`src/rtl/cu_fsm.sv`:
```
// Multi-cycle RV32I control unit: INIT -> FETCH -> EXEC [-> WB] [-> INTR] -> FETCH.
// Only the state is registered; every strobe is decoded from state and live inputs.
module cu_fsm (
  input  logic       CLK,
  input  logic       RST_N,
  input  logic       intr,
  input  logic       csr_mie,
  input  logic [6:0] opcode,
  input  logic [2:0] func3,
  input  logic       mem_ready,
  output logic       pcWrite,
  output logic       regWrite,
  output logic       memWE2,
  output logic       memRDEN1,
  output logic       memRDEN2,
  output logic       rst,
  output logic       csr_WE,
  output logic       int_taken,
  output logic       mret_exec
);

  localparam logic [6:0] OP_LOAD   = 7'b0000011;
  localparam logic [6:0] OP_STORE  = 7'b0100011;
  localparam logic [6:0] OP_BRANCH = 7'b1100011;
  localparam logic [6:0] OP_SYSTEM = 7'b1110011;
  localparam logic [6:0] OP_LUI    = 7'b0110111;
  localparam logic [6:0] OP_AUIPC  = 7'b0010111;
  localparam logic [6:0] OP_JAL    = 7'b1101111;
  localparam logic [6:0] OP_JALR   = 7'b1100111;
  localparam logic [6:0] OP_IMM    = 7'b0010011;
  localparam logic [6:0] OP_RG3    = 7'b0110011;

  typedef enum logic [2:0] {
    ST_INIT,
    ST_FETCH,
    ST_EXEC,
    ST_WB,
    ST_INTR
  } state_t;

  state_t state, next_state;
  logic   irq_req;
  logic   is_mret;

  always_comb begin
    irq_req = intr & csr_mie;
    is_mret = (opcode == OP_SYSTEM) && (func3 == 3'b000);
  end

  always_ff @(posedge CLK or negedge RST_N) begin
    if (!RST_N) state <= ST_INIT;
    else        state <= next_state;
  end

  always_comb begin
    next_state = state;
    unique case (state)
      ST_INIT:  next_state = ST_FETCH;
      ST_FETCH: if (mem_ready) next_state = ST_EXEC;
      ST_EXEC: begin
        // MRET never chains straight into interrupt entry
        if (opcode == OP_LOAD)         next_state = ST_WB;
        else if (irq_req && !is_mret)  next_state = ST_INTR;
        else                           next_state = ST_FETCH;
      end
      ST_WB:    if (mem_ready) next_state = irq_req ? ST_INTR : ST_FETCH;
      ST_INTR:  next_state = ST_FETCH;
      default:  next_state = ST_INIT;
    endcase
  end

  always_comb begin
    pcWrite   = 1'b0;
    regWrite  = 1'b0;
    memWE2    = 1'b0;
    memRDEN1  = 1'b0;
    memRDEN2  = 1'b0;
    rst       = 1'b0;
    csr_WE    = 1'b0;
    int_taken = 1'b0;
    mret_exec = 1'b0;
    unique case (state)
      ST_INIT:  rst = 1'b1;
      ST_FETCH: memRDEN1 = 1'b1;
      ST_EXEC: begin
        case (opcode)
          OP_LOAD:   memRDEN2 = 1'b1;
          OP_STORE: begin
            memWE2  = 1'b1;
            pcWrite = 1'b1;
          end
          OP_BRANCH: pcWrite = 1'b1;
          OP_SYSTEM: begin
            pcWrite = 1'b1;
            if (func3 == 3'b001) begin
              csr_WE   = 1'b1;
              regWrite = 1'b1;
            end else if (func3 == 3'b000) begin
              mret_exec = 1'b1;
            end
          end
          OP_LUI, OP_AUIPC, OP_JAL, OP_JALR, OP_IMM, OP_RG3: begin
            regWrite = 1'b1;
            pcWrite  = 1'b1;
          end
          default:   pcWrite = 1'b1;
        endcase
      end
      ST_WB: begin
        memRDEN2 = 1'b1;
        regWrite = mem_ready;
        pcWrite  = mem_ready;
      end
      ST_INTR: begin
        int_taken = 1'b1;
        pcWrite   = 1'b1;
      end
      default:  rst = 1'b1;
    endcase
  end

endmodule

```
`config.mk`:
```
export PLATFORM = ihp-sg13g2
export DESIGN_NAME = cu_fsm
export DESIGN_NICKNAME = d
export VERILOG_FILES = /design/src/rtl/cu_fsm.sv
export SDC_FILE = /design/constraint.sdc
export NUM_CORES = 1
export LEC_CHECK = 0
export BUFFER_PORTS_ARGS = -buffer_cell sg13g2_buf_2
export CAP_MARGIN = 20
export CELL_PAD_IN_SITES_DETAIL_PLACEMENT = 2
export CELL_PAD_IN_SITES_GLOBAL_PLACEMENT = 2
export CORE_AREA = 25 25 88 91
export DETAILED_ROUTE_END_ITERATION = 12
export DIE_AREA = 0 0 113 116
export PLACE_DENSITY = 0.54
export SYNTH_ARGS = -nofsm -noshare
export SYNTH_HDL_FRONTEND = slang
export SYNTH_SLANG_ARGS = --single-unit
```
`constraint.sdc`:
```
create_clock -name CLK -period 1.9 [get_ports CLK]
set_input_delay 0.095 -clock CLK [delete_from_list [all_inputs] [get_ports CLK]]
set_output_delay 0.095 -clock CLK [all_outputs]
set_load 0.02 [all_outputs]
```
`ihp-sg13g2_excerpts/config.mk`:
```
# From ihp-sg13g2/config.mk (excerpt)
# The design's config.mk overrides what is set with ?=.
export DONT_USE_CELLS += \
sg13g2_lgcp_1 \
sg13g2_sighold \
sg13g2_slgcp_1 \
sg13g2_dfrbp_2
export IO_PLACER_V ?= Metal2
export IO_PLACER_H ?= Metal3
export MIN_ROUTING_LAYER    ?= Metal2
export MAX_ROUTING_LAYER    ?= Metal5
```
`ihp-sg13g2_excerpts/tech.lef`:
```
# From ihp-sg13g2/lef/sg13g2_tech.lef (excerpt)
LAYER Metal1
  TYPE ROUTING ;
  DIRECTION HORIZONTAL ;
  PITCH 0.42 ;
  WIDTH 0.16 ;
END Metal1
LAYER Metal2
  TYPE ROUTING ;
  DIRECTION VERTICAL ;
  PITCH 0.48 ;
  WIDTH 0.20 ;
END Metal2
LAYER Metal3
  TYPE ROUTING ;
  DIRECTION HORIZONTAL ;
  PITCH 0.42 ;
  WIDTH 0.20 ;
END Metal3
LAYER Metal4
  TYPE ROUTING ;
  DIRECTION VERTICAL ;
  PITCH 0.48 ;
  WIDTH 0.20 ;
END Metal4
LAYER Metal5
  TYPE ROUTING ;
  DIRECTION HORIZONTAL ;
  PITCH 0.42 ;
  WIDTH 0.20 ;
END Metal5
# From ihp-sg13g2/lef/sg13g2_stdcell.lef (excerpt)
SITE CoreSite
  CLASS CORE ;
  SIZE 0.48 BY 3.78 ;
END CoreSite
```
`ihp-sg13g2_excerpts/setRC.tcl`:
```
# From ihp-sg13g2/setRC.tcl (excerpt)
# Resistance in kohm and capacitance in pF, per um of wire. Final timing uses extracted values instead.
set_layer_rc -layer Metal2 -resistance 2.53519E-03 -capacitance 1.69121E-04
set_layer_rc -layer Metal3 -resistance 1.54329E-03 -capacitance 1.82832E-04
set_layer_rc -layer Metal4 -resistance 6.31424E-04 -capacitance 1.66454E-04
set_layer_rc -layer Metal5 -resistance 6.84051E-04 -capacitance 8.57431E-05
set_wire_rc -signal -resistance 2.07259E-03 -capacitance 1.73072E-04
set_wire_rc -clock -resistance 2.48603E-03 -capacitance 1.44812E-04
```
`ihp-sg13g2_excerpts/cells.lib`:
```
/* Excerpt of the cell library that the flow read, with its values unchanged. It holds, for a
   selection of cell families, the type with the most total area after synthesis of the first run.
   Some cells of the worst setup path after synthesis of the first run are included. Delay tables
   are given for some arcs of that path, cut to the rows and columns near its slews and loads. Other
   cells, attributes and tables are omitted. */
/* ihp-sg13g2/lib/sg13g2_stdcell_typ_1p20V_25C.lib */
library (sg13g2_stdcell_typ_1p20V_25C) {
  delay_model : table_lookup;
  capacitive_load_unit (1,pf);
  leakage_power_unit : "1pW";
  time_unit : "1ns";
  voltage_unit : "1V";
  nom_temperature : 25;
  nom_voltage : 1.2;
  operating_conditions (sg13g2_stdcell_typ_1p20V_25C) {
    process : 1;
    temperature : 25;
    voltage : 1.2;
  }
  lu_table_template (TIMING_DELAY_7x7ds1) {
    variable_1 : input_net_transition;
    variable_2 : total_output_net_capacitance;
  }
  cell (sg13g2_a21oi_1) {
    area : 9.072;
    cell_leakage_power : 114.477;
    pin (Y) {
      direction : "output";
      function : "!((A1*A2)+B1)";
      max_capacitance : 0.3;
    }
    pin (A1) {
      direction : "input";
      capacitance : 0.00301392;
    }
    pin (A2) {
      direction : "input";
      capacitance : 0.00304949;
    }
    pin (B1) {
      direction : "input";
      capacitance : 0.00287829;
    }
  }
  cell (sg13g2_dfrbpq_1) {
    area : 48.9888;
    cell_leakage_power : 510.516;
    pin (Q) {
      direction : "output";
      function : "IQ";
      max_capacitance : 0.3;
      timing () {
        related_pin : "CLK";
        timing_sense : non_unate;
        timing_type : rising_edge;
        cell_rise (TIMING_DELAY_7x7ds1) {
          index_1 ("0.0186, 0.0966, 0.174");
          index_2 ("0.001, 0.0234, 0.039");
          values ( \
            "0.156312, 0.221556, 0.264872", \
            "0.193883, 0.259702, 0.303134", \
            "0.219552, 0.28525, 0.328671" \
          );
        }
      }
    }
    pin (CLK) {
      direction : "input";
      capacitance : 0.00276968;
    }
    pin (D) {
      direction : "input";
      capacitance : 0.00141962;
    }
    pin (RESET_B) {
      direction : "input";
      capacitance : 0.00508666;
    }
    ff (IQ,IQN) {
      clear : "RESET_B'";
      clocked_on : "CLK";
      next_state : "D";
    }
  }
  cell (sg13g2_inv_1) {
    area : 5.4432;
    pin (Y) {
      direction : "output";
      function : "!(A)";
      max_capacitance : 0.3;
      timing () {
        related_pin : "A";
        timing_sense : negative_unate;
        timing_type : combinational;
        cell_fall (TIMING_DELAY_7x7ds1) {
          index_1 ("0.0186, 0.0966");
          index_2 ("0.001, 0.0234, 0.039");
          values ( \
            "0.0198838, 0.0721482, 0.106608", \
            "0.0396842, 0.11785, 0.155482" \
          );
        }
      }
    }
    pin (A) {
      direction : "input";
      capacitance : 0.00286745;
    }
  }
  cell (sg13g2_nand2_1) {
    area : 7.2576;
    cell_leakage_power : 81.2456;
    pin (Y) {
      direction : "output";
      function : "!(A*B)";
      max_capacitance : 0.3;
      timing () {
        related_pin : "A";
        timing_sense : negative_unate;
        timing_type : combinational;
        cell_fall (TIMING_DELAY_7x7ds1) {
          index_1 ("0.0186, 0.0966, 0.174");
          index_2 ("0.001, 0.0234, 0.039");
          values ( \
            "0.0301493, 0.124142, 0.187883", \
            "0.0529312, 0.165599, 0.230177", \
            "0.0657727, 0.201198, 0.27019" \
          );
        }
      }
    }
    pin (A) {
      direction : "input";
      capacitance : 0.00288593;
    }
    pin (B) {
      direction : "input";
      capacitance : 0.00297812;
    }
  }
  cell (sg13g2_nor2_1) {
    area : 7.2576;
    pin (Y) {
      direction : "output";
      function : "!(A+B)";
      max_capacitance : 0.3;
      timing () {
        related_pin : "A";
        timing_sense : negative_unate;
        timing_type : combinational;
        cell_rise (TIMING_DELAY_7x7ds1) {
          index_1 ("0.0186, 0.0966, 0.174");
          index_2 ("0.001, 0.0234");
          values ( \
            "0.0419479, 0.172917", \
            "0.0656106, 0.20404", \
            "0.078468, 0.231196" \
          );
        }
      }
    }
    pin (A) {
      direction : "input";
      capacitance : 0.00304068;
    }
    pin (B) {
      direction : "input";
      capacitance : 0.00291906;
    }
  }
  cell (sg13g2_nor3_1) {
    area : 9.072;
    cell_leakage_power : 95.0841;
    pin (Y) {
      direction : "output";
      function : "!(A+B+C)";
      max_capacitance : 0.3;
    }
    pin (A) {
      direction : "input";
      capacitance : 0.00301098;
    }
    pin (B) {
      direction : "input";
      capacitance : 0.00302226;
    }
    pin (C) {
      direction : "input";
      capacitance : 0.00289876;
    }
  }
  cell (sg13g2_nor4_1) {
    area : 10.8864;
    pin (Y) {
      direction : "output";
      function : "!(A+B+C+D)";
      max_capacitance : 0.3;
      timing () {
        related_pin : "C";
        timing_sense : negative_unate;
        timing_type : combinational;
        cell_rise (TIMING_DELAY_7x7ds1) {
          index_1 ("0.0186, 0.0966, 0.174");
          index_2 ("0.001, 0.0234");
          values ( \
            "0.0976314, 0.364548", \
            "0.121566, 0.390387", \
            "0.138547, 0.414868" \
          );
        }
      }
    }
    pin (A) {
      direction : "input";
      capacitance : 0.00298675;
    }
    pin (B) {
      direction : "input";
      capacitance : 0.003003;
    }
    pin (C) {
      direction : "input";
      capacitance : 0.00297233;
    }
    pin (D) {
      direction : "input";
      capacitance : 0.00283259;
    }
  }
}
```
Cells and area after synthesis of the first run, for the excerpt's cell types
Cells by type
  dfrbpq_1: number 3, total area 147.0 µm²
  nand2_1: number 7, total area 50.8 µm²
  nor3_1: number 5, total area 45.4 µm²
  nor2_1: number 6, total area 43.5 µm²
  nor4_1: number 3, total area 32.7 µm²
  a21oi_1: number 3, total area 27.2 µm²
  inv_1: number 5, total area 27.2 µm²
  types not in the excerpt (13): number 19, total area 230.4 µm²
  total: number 51, total area 604.2 µm²

Cell delays on the worst setup path before layout of the first run
OpenSTA, ideal clock, no wires.
Start of the path
  path kind: register to output
  clock arrival at the launching flip-flop: 0.0000 ns
Arcs
  dfrbpq_1: pins CLK->Q, edges rise->rise, slew at the input 0.0000 ns, load capacitance 0.0118 pF, arc delay 0.1788 ns, arrival at the output 0.1788 ns
  inv_1: pins A->Y, edges rise->fall, slew at the input 0.0587 ns, load capacitance 0.0201 pF, arc delay 0.0861 ns, arrival at the output 0.2649 ns
  nor2_1: pins A->Y, edges fall->rise, slew at the input 0.0728 ns, load capacitance 0.0093 pF, arc delay 0.1090 ns, arrival at the output 0.3739 ns
  nand2_1: pins A->Y, edges rise->fall, slew at the input 0.0996 ns, load capacitance 0.0062 pF, arc delay 0.0800 ns, arrival at the output 0.4538 ns
  nor4_1: pins C->Y, edges fall->rise, slew at the input 0.0611 ns, load capacitance 0.0200 pF, arc delay 0.3379 ns, arrival at the output 0.7918 ns
At the end point
  data arrival time: 0.7918 ns
  data required time: 1.8050 ns
  path slack: 1.0132 ns

==> results of run 1 <==
## power groups by stage
stage	Combinational, W	Clock, W	Sequential, W
final	0.000183	0.0000520	0.000138
after global routing	0.000208	0.0000579	0.000143
after CTS	0.000188	0.0000535	0.000139
after detailed placement	0.000189	0	0.000139
after global placement	0.000190	0	0.000141
after floorplan	0.000118	0	0.000133
## cells by family (layout without fill, tap and decap cells)
family                    Yosys count  in the layout  share of synthesized area
and+or+nand+nor                    32             32                     0.5165
AOI/OAI and AO/OA                   9              9                     0.1562
buffers and inverters               6             33                    0.06006
DFF                                 3              3                     0.2432
xor gates and xnor gates            1              1                    0.02402
## cells in the mapped netlist
master    count
a21o_1        2
a21oi_1       3
a221oi_1      1
and3_1        1
buf_2         1
dfrbpq_1      3
inv_1         5
nand2_1       7
nand2b_1      1
nand3_1       1
nor2_1        6
nor2b_1       1
nor3_1        5
nor4_1        3
nor4_2        2
o21ai_1       3
or2_1         3
or3_2         1
or4_1         1
xnor2_1       1
## layer usage
metal	track usage	vias up	share of wire
Metal1	-	234	-
Metal2	0.06118	191	0.59
Metal3	0.03191	0	0.41
Metal4	0	0	0
Metal5	0	-	0
## cell type report
type | count | area share
repair buffers | 24 | 0.2559
multi-input cells | 42 | 0.4989
flip-flops and latches | 3 | 0.1742
clock inverters | 1 | 0.006452
inverters | 5 | 0.03226
clock buffers | 3 | 0.03226
## per-stage QoR
step                      worst slack (ps)  instance area [µm²]  cells  power [W]  hold slack [ps]
final                                821.7                843.7     78  0.0003725            145.2
after floorplan                       1013                604.2     51  0.0002509            192.0
after CTS                            780.4                843.7     78  0.0003811            145.3
after global routing                 622.1                843.7     78  0.0004089            141.2
after global placement               930.4                811.0     74  0.0003311            290.2
after detailed placement             934.8                811.0     74  0.0003279            284.5
## worst max path at each step
stage / to
floorplan: memWE2
global placement: csr_WE
detailed placement: regWrite
CTS: mret_exec
global route: mret_exec
finish: mret_exec
## worst register-to-register path, stage delays in order (launching register included)
cell and delay, ps:
dfrbpq_1 260, nor2b_1 210, a21oi_1 60, o21ai_1 100, a21o_1 90
==> flow_metrics.py, run 1 <==
metrics = {
    "timing": {
        "setup_viol": 0,
        "maxSlewHeadroom": 0.9120,
        "final.setup.tns_ps": 0,
        "fanout_violations": 0,
        "fin_crit_ps": 1078,
        "max_slew.worst_pin.slew_ps": 220.5,
        "skew_ps": 0.08098,
        "slew_violations": 0,
        "hold_violations": 0,
        "period_share": 0.5675,
        "rsz0062_at_grt": "false",
        "max_freq_mhz": 927.4,
    },
    "power": {
        "p_switching_w": 0.0001455,
        "ir_drop_mv": 1.372,
        "pwr-share-clk": 0.140,
        "swShare": 0.3907,
        "seqPwrFrac": 0.370,
        "p_int_w": 0.0002268,
        "powerDensity_mw_per_mm2": 441.5,
        "p_leak_nw": 195.9,
        "power_frac_comb": 0.490,
    },
    "final_layout": {
        "syn_to_final_growth_pct": 39.64,
        "final_cell_mix": "buf_2, nand2_1, inv_1, nor2_1, nor3_1",
        "final_common_cell": "buf_2",
        "antenna_cells": 0,
        "largestRegisters": "state (3)",
        "nets": 94,
        "filler_cell_count": 319,
        "largest_reg_flops": 3,
        "layout-drive-gt1-share": 0.3718,
        "multi_input_area_um2": 420.9,
        "regArea_um2": 147.0,
        "largest_register": "state",
        "fin_util": 0.2104,
    },
    "route": {
        "metal3WireLength_um": 835,
        "viasPerCell": 5.449,
        "wl_metal4_um": 0,
        "ant_nets": 0,
        "firstDrtPassIters": 2,
        "wl_metal2_um": 1218,
        "wire_per_inst_um": 26.32,
        "totalWireLength_um": 2053,
        "first_iter_violations": 21,
        "drc": 0,
        "vias": 425,
    },
    "placed_design": {
        "gp_congestion": 0.4816,
        "io_buffers": 23,
        "dp_hpwl_um": 1823,
    },
    "clock_tree": {
        "cts_tree": "built",
        "clk_latency_ps": 130,
        "clock_sinks": 3,
        "clock-root-buffer": "buf_2",
        "cts_hold_buf": 0,
        "cts_made_buffers": 3,
        "postCtsSetupBuffers": 0,
        "cts_resized": 0,
        "clk_path_buf_depth": 2,
        "h-tree-depth": 1,
        "path_clk_slew_ps": 30,
    },
    "floorplan": {
        "dieHeight_um": 116,
        "die-area_mm2": 0.01311,
        "coreArea_mm2": 0.004010,
        "n_tap_cell": 0,
        "die_w_um": 113,
        "initial_utilization": 0.1507,
        "pin_count": 24,
        "placement_rows": 17,
    },
    "synth": {
        "synth_area_leaders": "dfrbpq_1, nand2_1, nor3_1",
        "syn_inst": 51,
        "syn_area_um2": 604.2,
        "ys_warn_count": 1,
        "synth_seq_cells": 3,
        "synth_top_cell_by_area": "dfrbpq_1",
        "syn_nets": 66,
        "netlist.area_leader.share": 0.2432,
        "yosysUniqueCellTypes": 20,
        "post_synth.cell_area_avg_um2": 11.85,
        "synth_seq_area_share": 0.2432,
    },
    "worst_setup_path": {
        "crit_chain": "inv_1 > nor4_1 > nand2_1 > nor2_1 > buf_2",
        "critPathBufInv": 2,
        "critPathRequiredTime_ps": 1800,
        "start_kind": "register",
        "crit_type": "register to output port",
        "critPathTopFamily": "simple AND/OR/NAND/NOR gates",
        "cp.arrival_ps": 980,
        "slowest_stage": "nor4_1",
        "reg2reg_depth": 4,
        "slowest_delay_ps": 240,
        "r2r-start": "state[0]",
        "crit_path_end_kind": "output port",
        "r2r_end": "state[0]",
        "worst-path-max-fanout": 7,
        "worstSetupPathDepth": 5,
        "r2r_setup_slack_ps": 1060,
        "critPathLaunch": "state[1]",
    },
    "global_route": {
        "grt_pass1_wl_um": 3103,
        "grt_overflow_total": 0,
        "grt_usage": 0.02254,
        "antenna_found_initial": 0,
        "grt_max_degree": 9,
        "first_global_vias": 487,
    },
    "job": {
        "maxCapViolCount": 0,
    },
    "min_path": {
        "worstHoldPathType": "input pin to asynchronous set/reset pin",
    },
    "outcome": {
        "status": "completed",
    },
}
(Power assumes the default switching activity.)
==> run 2: changes to the inputs <==
==> constraint.sdc (replaced) <==
create_clock -name CLK -period 1.1 [get_ports CLK]
set_input_delay 0.055 -clock CLK [delete_from_list [all_inputs] [get_ports CLK]]
set_output_delay 0.055 -clock CLK [all_outputs]
set_load 0.02 [all_outputs]
==> flow_metrics.py, run 2 (synthesized netlist as in run 1, its figures left out) <==
metrics = {
    "outcome": {
        "status": "completed",
    },
    "placed_design": {
        "io_buffers": 23,
        "place_area_um2": 811.0,
        "dp_hpwl_um": 1819,
        "gp_congestion": 0.4812,
        "dp.cells": 74,
    },
    "clock_tree": {
        "path_clk_slew_ps": 30,
        "clk_path_buf_depth": 2,
        "cts_tree": "built",
        "h-tree-depth": 1,
        "clock-root-buffer": "buf_2",
        "cts_made_buffers": 3,
        "clk_latency_ps": 130,
        "clock_sinks": 3,
    },
    "final_layout": {
        "final_area_um2": 860.0,
        "largest_register": "state",
        "syn_to_final_growth_pct": 42.34,
        "final_common_cell": "buf_2",
        "fin_cells": 78,
        "nets": 94,
        "largest_reg_flops": 3,
        "final_cell_mix": "buf_2, nand2_1, inv_1, nor3_1, nor2_1",
        "antenna_cells": 0,
        "fin_util": 0.2145,
        "regArea_um2": 147.0,
        "layout-drive-gt1-share": 0.4103,
        "filler_cell_count": 324,
        "multi_input_area_um2": 435.5,
        "largestRegisters": "state (3)",
    },
    "timing": {
        "final.setup.tns_ps": 0,
        "slew_violations": 0,
        "maxSlewHeadroom": 0.9334,
        "setup_viol": 0,
        "fin_crit_ps": 960.2,
        "period_share": 0.8729,
        "rsz0062_at_grt": "false",
        "max_slew.worst_pin.slew_ps": 167.0,
        "hold_violations": 0,
        "skew_ps": 2.299,
        "fanout_violations": 0,
        "max_freq_mhz": 1041,
    },
    "route": {
        "viasPerCell": 5.423,
        "first_iter_violations": 20,
        "metal3WireLength_um": 851,
        "firstDrtPassIters": 2,
        "ant_nets": 0,
        "wl_metal2_um": 1259,
        "wire_per_inst_um": 27.06,
        "vias": 423,
        "totalWireLength_um": 2111,
        "drc": 0,
        "wl_metal4_um": 0,
    },
    "global_route": {
        "first_global_vias": 506,
        "grt_overflow_total": 0,
        "grt_pass1_wl_um": 3326,
        "grt_usage": 0.02387,
        "grt_max_degree": 9,
        "antenna_found_initial": 0,
    },
    "worst_setup_path": {
        "cp.arrival_ps": 910,
        "slowest_delay_ps": 220,
        "crit_chain": "inv_2 > nor2_2 > nand2_1 > nor4_1 > buf_2",
        "crit_type": "register to output port",
        "crit_path_end_kind": "output port",
        "slowest_stage": "dfrbpq_1",
        "worst-path-max-fanout": 7,
        "critPathRequiredTime_ps": 1040,
        "start_kind": "register",
        "reg2reg_depth": 4,
    },
    "job": {
        "maxCapViolCount": 0,
    },
    "floorplan": {
        "n_tap_cell": 0,
        "dieHeight_um": 116,
        "initial_utilization": 0.1507,
        "placement_rows": 17,
        "die_w_um": 113,
        "die-area_mm2": 0.01311,
        "pin_count": 24,
        "coreArea_mm2": 0.004010,
    },
    "power": {
        "p_leak_nw": 193.0,
        "powerDensity_mw_per_mm2": 771.0,
        "ir_drop_mv": 3.165,
    },
    "min_path": {
        "worstHoldPathType": "input pin to asynchronous set/reset pin",
    },
}
run 2: cell count changes in the layout (fill, tap and decap cells not counted):
cell / previous run / this run
inv_1: 6 / 5
inv_2: 0 / 1
nor2_1: 6 / 5
nor2_2: 0 / 1
nor4_1: 3 / 2
nor4_2: 2 / 3
run 2: final timing paths:
check / end / from / slack, ps
worst max-delay path: memWE2 / state[1] / 140
worst min-delay path: state[2] / RST_N / 100
worst max register to register: state[0] / state[0] / 260
worst min register to register: state[1] / state[1] / 340
max in group asynchronous: state[0] / RST_N / 970
min in group CLK: state[1] / mem_ready / 150
run 2: power breakdown:
group | internal [W] | switching [W]
Combinational | 0.000137 | 0.000190
Clock | 0.0000559 | 0.0000352
Sequential | 0.000203 | 0.0000414
Total | 0.000397 | 0.000266
run 2: layout make-up:
class / count / share of cell area
Inverter: 5 / 0.03376
Multi-Input combinational cell: 42 / 0.5063
Timing Repair Buffer: 24 / 0.2511
Clock buffer: 3 / 0.03165
Sequential cell: 3 / 0.1709
Clock inverter: 1 / 0.006329
run 2: worst max-delay path: cells and delay by family, from the launching register on:
family	cells	cell delay, ps
flops	1	220
buf+inv	2	230
simple gates	3	320
run 2: layer usage:
layer   part of all wire  vias to the layer above  GRT usage
Metal1                 -                      234          -
Metal2              0.60                      189    0.06153
Metal3              0.40                        0    0.03639
Metal4                 0                        0          0
Metal5                 0                        -          0
run 2: repair_timing:
item / CTS / global route
endpoints found under the setup margin: 0 / 4
setup buffers: 0 / 0
hold buffers: 0 / 0
gates resized for setup: 0 / 3
run 2: through the flow:
step / power, W / hold WS, ps / setup slack (ps)
floorplan: 0.0004334 / 152.0 / 253.2
detailed placement: 0.0005688 / 241.8 / 183.4
global placement: 0.0005703 / 246.1 / 200.5
CTS: 0.0006669 / 97.33 / 6.384
finish: 0.0006631 / 104.1 / 139.8
global route: 0.0007310 / 89.71 / 13.16
==> run 3: changes to the inputs <==
--- a/config.mk
+++ b/config.mk
@@ -12,7 +12,8 @@
 export CORE_AREA = 25 25 88 91
 export DETAILED_ROUTE_END_ITERATION = 12
 export DIE_AREA = 0 0 113 116
-export PLACE_DENSITY = 0.54
+export PLACE_DENSITY_LB_ADDON = 0.1
+export SETUP_SLACK_MARGIN = 0.5
 export SYNTH_ARGS = -nofsm -noshare
 export SYNTH_HDL_FRONTEND = slang
 export SYNTH_SLANG_ARGS = --single-unit
==> flow_metrics.py, run 3 (synthesized netlist as in run 1, its figures left out) <==
metrics = {
    "outcome": {
        "status": "completed",
    },
    "floorplan": {
        "coreArea_mm2": 0.004010,
        "placement_rows": 17,
        "n_tap_cell": 0,
        "die-area_mm2": 0.01311,
        "dieHeight_um": 116,
        "pin_count": 24,
        "die_w_um": 113,
        "initial_utilization": 0.1507,
    },
    "route": {
        "vias": 516,
        "totalWireLength_um": 2657,
        "first_iter_violations": 25,
        "ant_nets": 0,
        "wire_per_inst_um": 27.39,
        "viasPerCell": 5.320,
        "drc": 0,
        "firstDrtPassIters": 3,
    },
    "power": {
        "p_leak_nw": 176.8,
        "power_w": 0.0008715,
        "swShare": 0.4066,
        "p_int_w": 0.0005170,
        "pwr-share-clk": 0.109,
        "powerDensity_mw_per_mm2": 745.8,
        "power_frac_comb": 0.602,
        "p_switching_w": 0.0003544,
        "ir_drop_mv": 2.715,
        "seqPwrFrac": 0.289,
    },
    "clock_tree": {
        "clock-root-buffer": "buf_2",
        "path_clk_slew_ps": 30,
        "cts_made_buffers": 3,
        "h-tree-depth": 1,
        "cts_tree": "built",
        "clk_path_buf_depth": 2,
        "clk_latency_ps": 140,
        "clock_sinks": 3,
    },
    "timing": {
        "maxSlewHeadroom": 0.9320,
        "final.setup.tns_ps": 0,
        "rsz0062_at_grt": "true",
        "max_slew.worst_pin.slew_ps": 170.6,
        "fin_crit_ps": 868.1,
        "setup_viol": 0,
        "hold_violations": 0,
        "period_share": 0.7892,
        "holdWs_ps": 100.4,
        "skew_ps": 5.309,
        "slew_violations": 0,
        "fanout_violations": 0,
        "max_freq_mhz": 1152,
    },
    "global_route": {
        "grt_overflow_total": 0,
        "grt_pass1_wl_um": 4060,
        "antenna_found_initial": 0,
        "first_global_vias": 586,
        "grt_usage": 0.02888,
        "grt_max_degree": 8,
    },
    "worst_setup_path": {
        "crit_type": "register to register",
        "cp.arrival_ps": 890,
        "critPathRequiredTime_ps": 1120,
        "crit_path_end_kind": "register",
        "worst-path-max-fanout": 7,
        "start_kind": "register",
    },
    "placed_design": {
        "io_buffers": 23,
        "gp_congestion": 0.5091,
        "dp_hpwl_um": 1867,
        "place_area_um2": 854.6,
    },
    "final_layout": {
        "final_cell_mix": "buf_2, buf_1, nor4_2, buf_8",
        "final_common_cell": "buf_2",
        "nets": 113,
        "largest_register": "state",
        "final_area_mm2": 0.001168,
        "largestRegisters": "state (3)",
        "layout-drive-gt1-share": 0.5876,
        "antenna_cells": 0,
        "syn_to_final_growth_pct": 93.39,
        "largest_reg_flops": 3,
    },
    "job": {
        "maxCapViolCount": 0,
    },
    "min_path": {
        "worstHoldPathType": "input pin to asynchronous set/reset pin",
    },
}
run 3: timing repair:
| item | CTS | global route |
|---|---|---|
| setup buffers | 16 | 3 |
| pin swaps | 12 | 2 |
| gates cloned | 0 | 0 |
| gates resized for setup | 19 | 4 |
| hold buffers | 0 | 0 |
| endpoints found under the setup margin | 12 | 12 |
run 3: through the flow:
stage / worst slack, ps / instances / utilization
2_1_floorplan: 400.0 / 51 / -
3_3_place_gp: 267.1 / 74 / 0.2131
3_5_place_dp: 261.5 / 74 / 0.2131
4_1_cts: 238.1 / 94 / 0.2837
5_1_grt: 165.6 / 97 / 0.2914
6_report: 231.9 / 97 / 0.2914
run 3: area by class of cell:
class                           instances  area (µm²)
Fill cell                             319        2841
Multi-Input combinational cell         42       509.8
Timing Repair Buffer                   43       439.1
Sequential cell                         3       152.4
Inverter                                5       34.47
Clock buffer                            3       27.22
Clock inverter                          1       5.443
run 3: power by group through the flow:
stage                     logic (W)  clock network (W)  registers [W]
after floorplan            0.000226                  0       0.000237
after global placement     0.000354                  0       0.000252
after detailed placement   0.000348                  0       0.000250
after CTS                  0.000477          0.0000965       0.000249
after global routing       0.000573           0.000107       0.000258
final                      0.000525          0.0000948       0.000252
run 3: per-layer routing:
layer   GRT usage  routed length [µm]  up-vias  part of all wire
Metal5          0                   0        -                 0
Metal4          0                   0        0                 0
Metal3    0.04703                1197        0              0.45
Metal2    0.07068                1459      243              0.55
Metal1          -                   -      273                 -
run 3: path summary, 6_finish.rpt:
| path | from | endpoint | slack, ps | depth (start not counted) |
|---|---|---|---|---|
| setup / recovery | state[0] | state[0] | 230 | 5 |
| hold / removal | RST_N | state[2] | 100 | 1 |
| setup reg to reg | state[0] | state[0] | 230 | 5 |
| hold reg to reg | state[2] | state[1] | 360 | 2 |
| max in group asynchronous | RST_N | state[0] | 970 | 1 |
| min in group CLK | mem_ready | state[1] | 150 | 3 |
run 3: worst max-delay path, cell delays in order (launching register included):
cell and delay, ps:
dfrbpq_2 220, nor4_2 180, buf_1 110, buf_1 70, buf_2 80, a21o_1 90
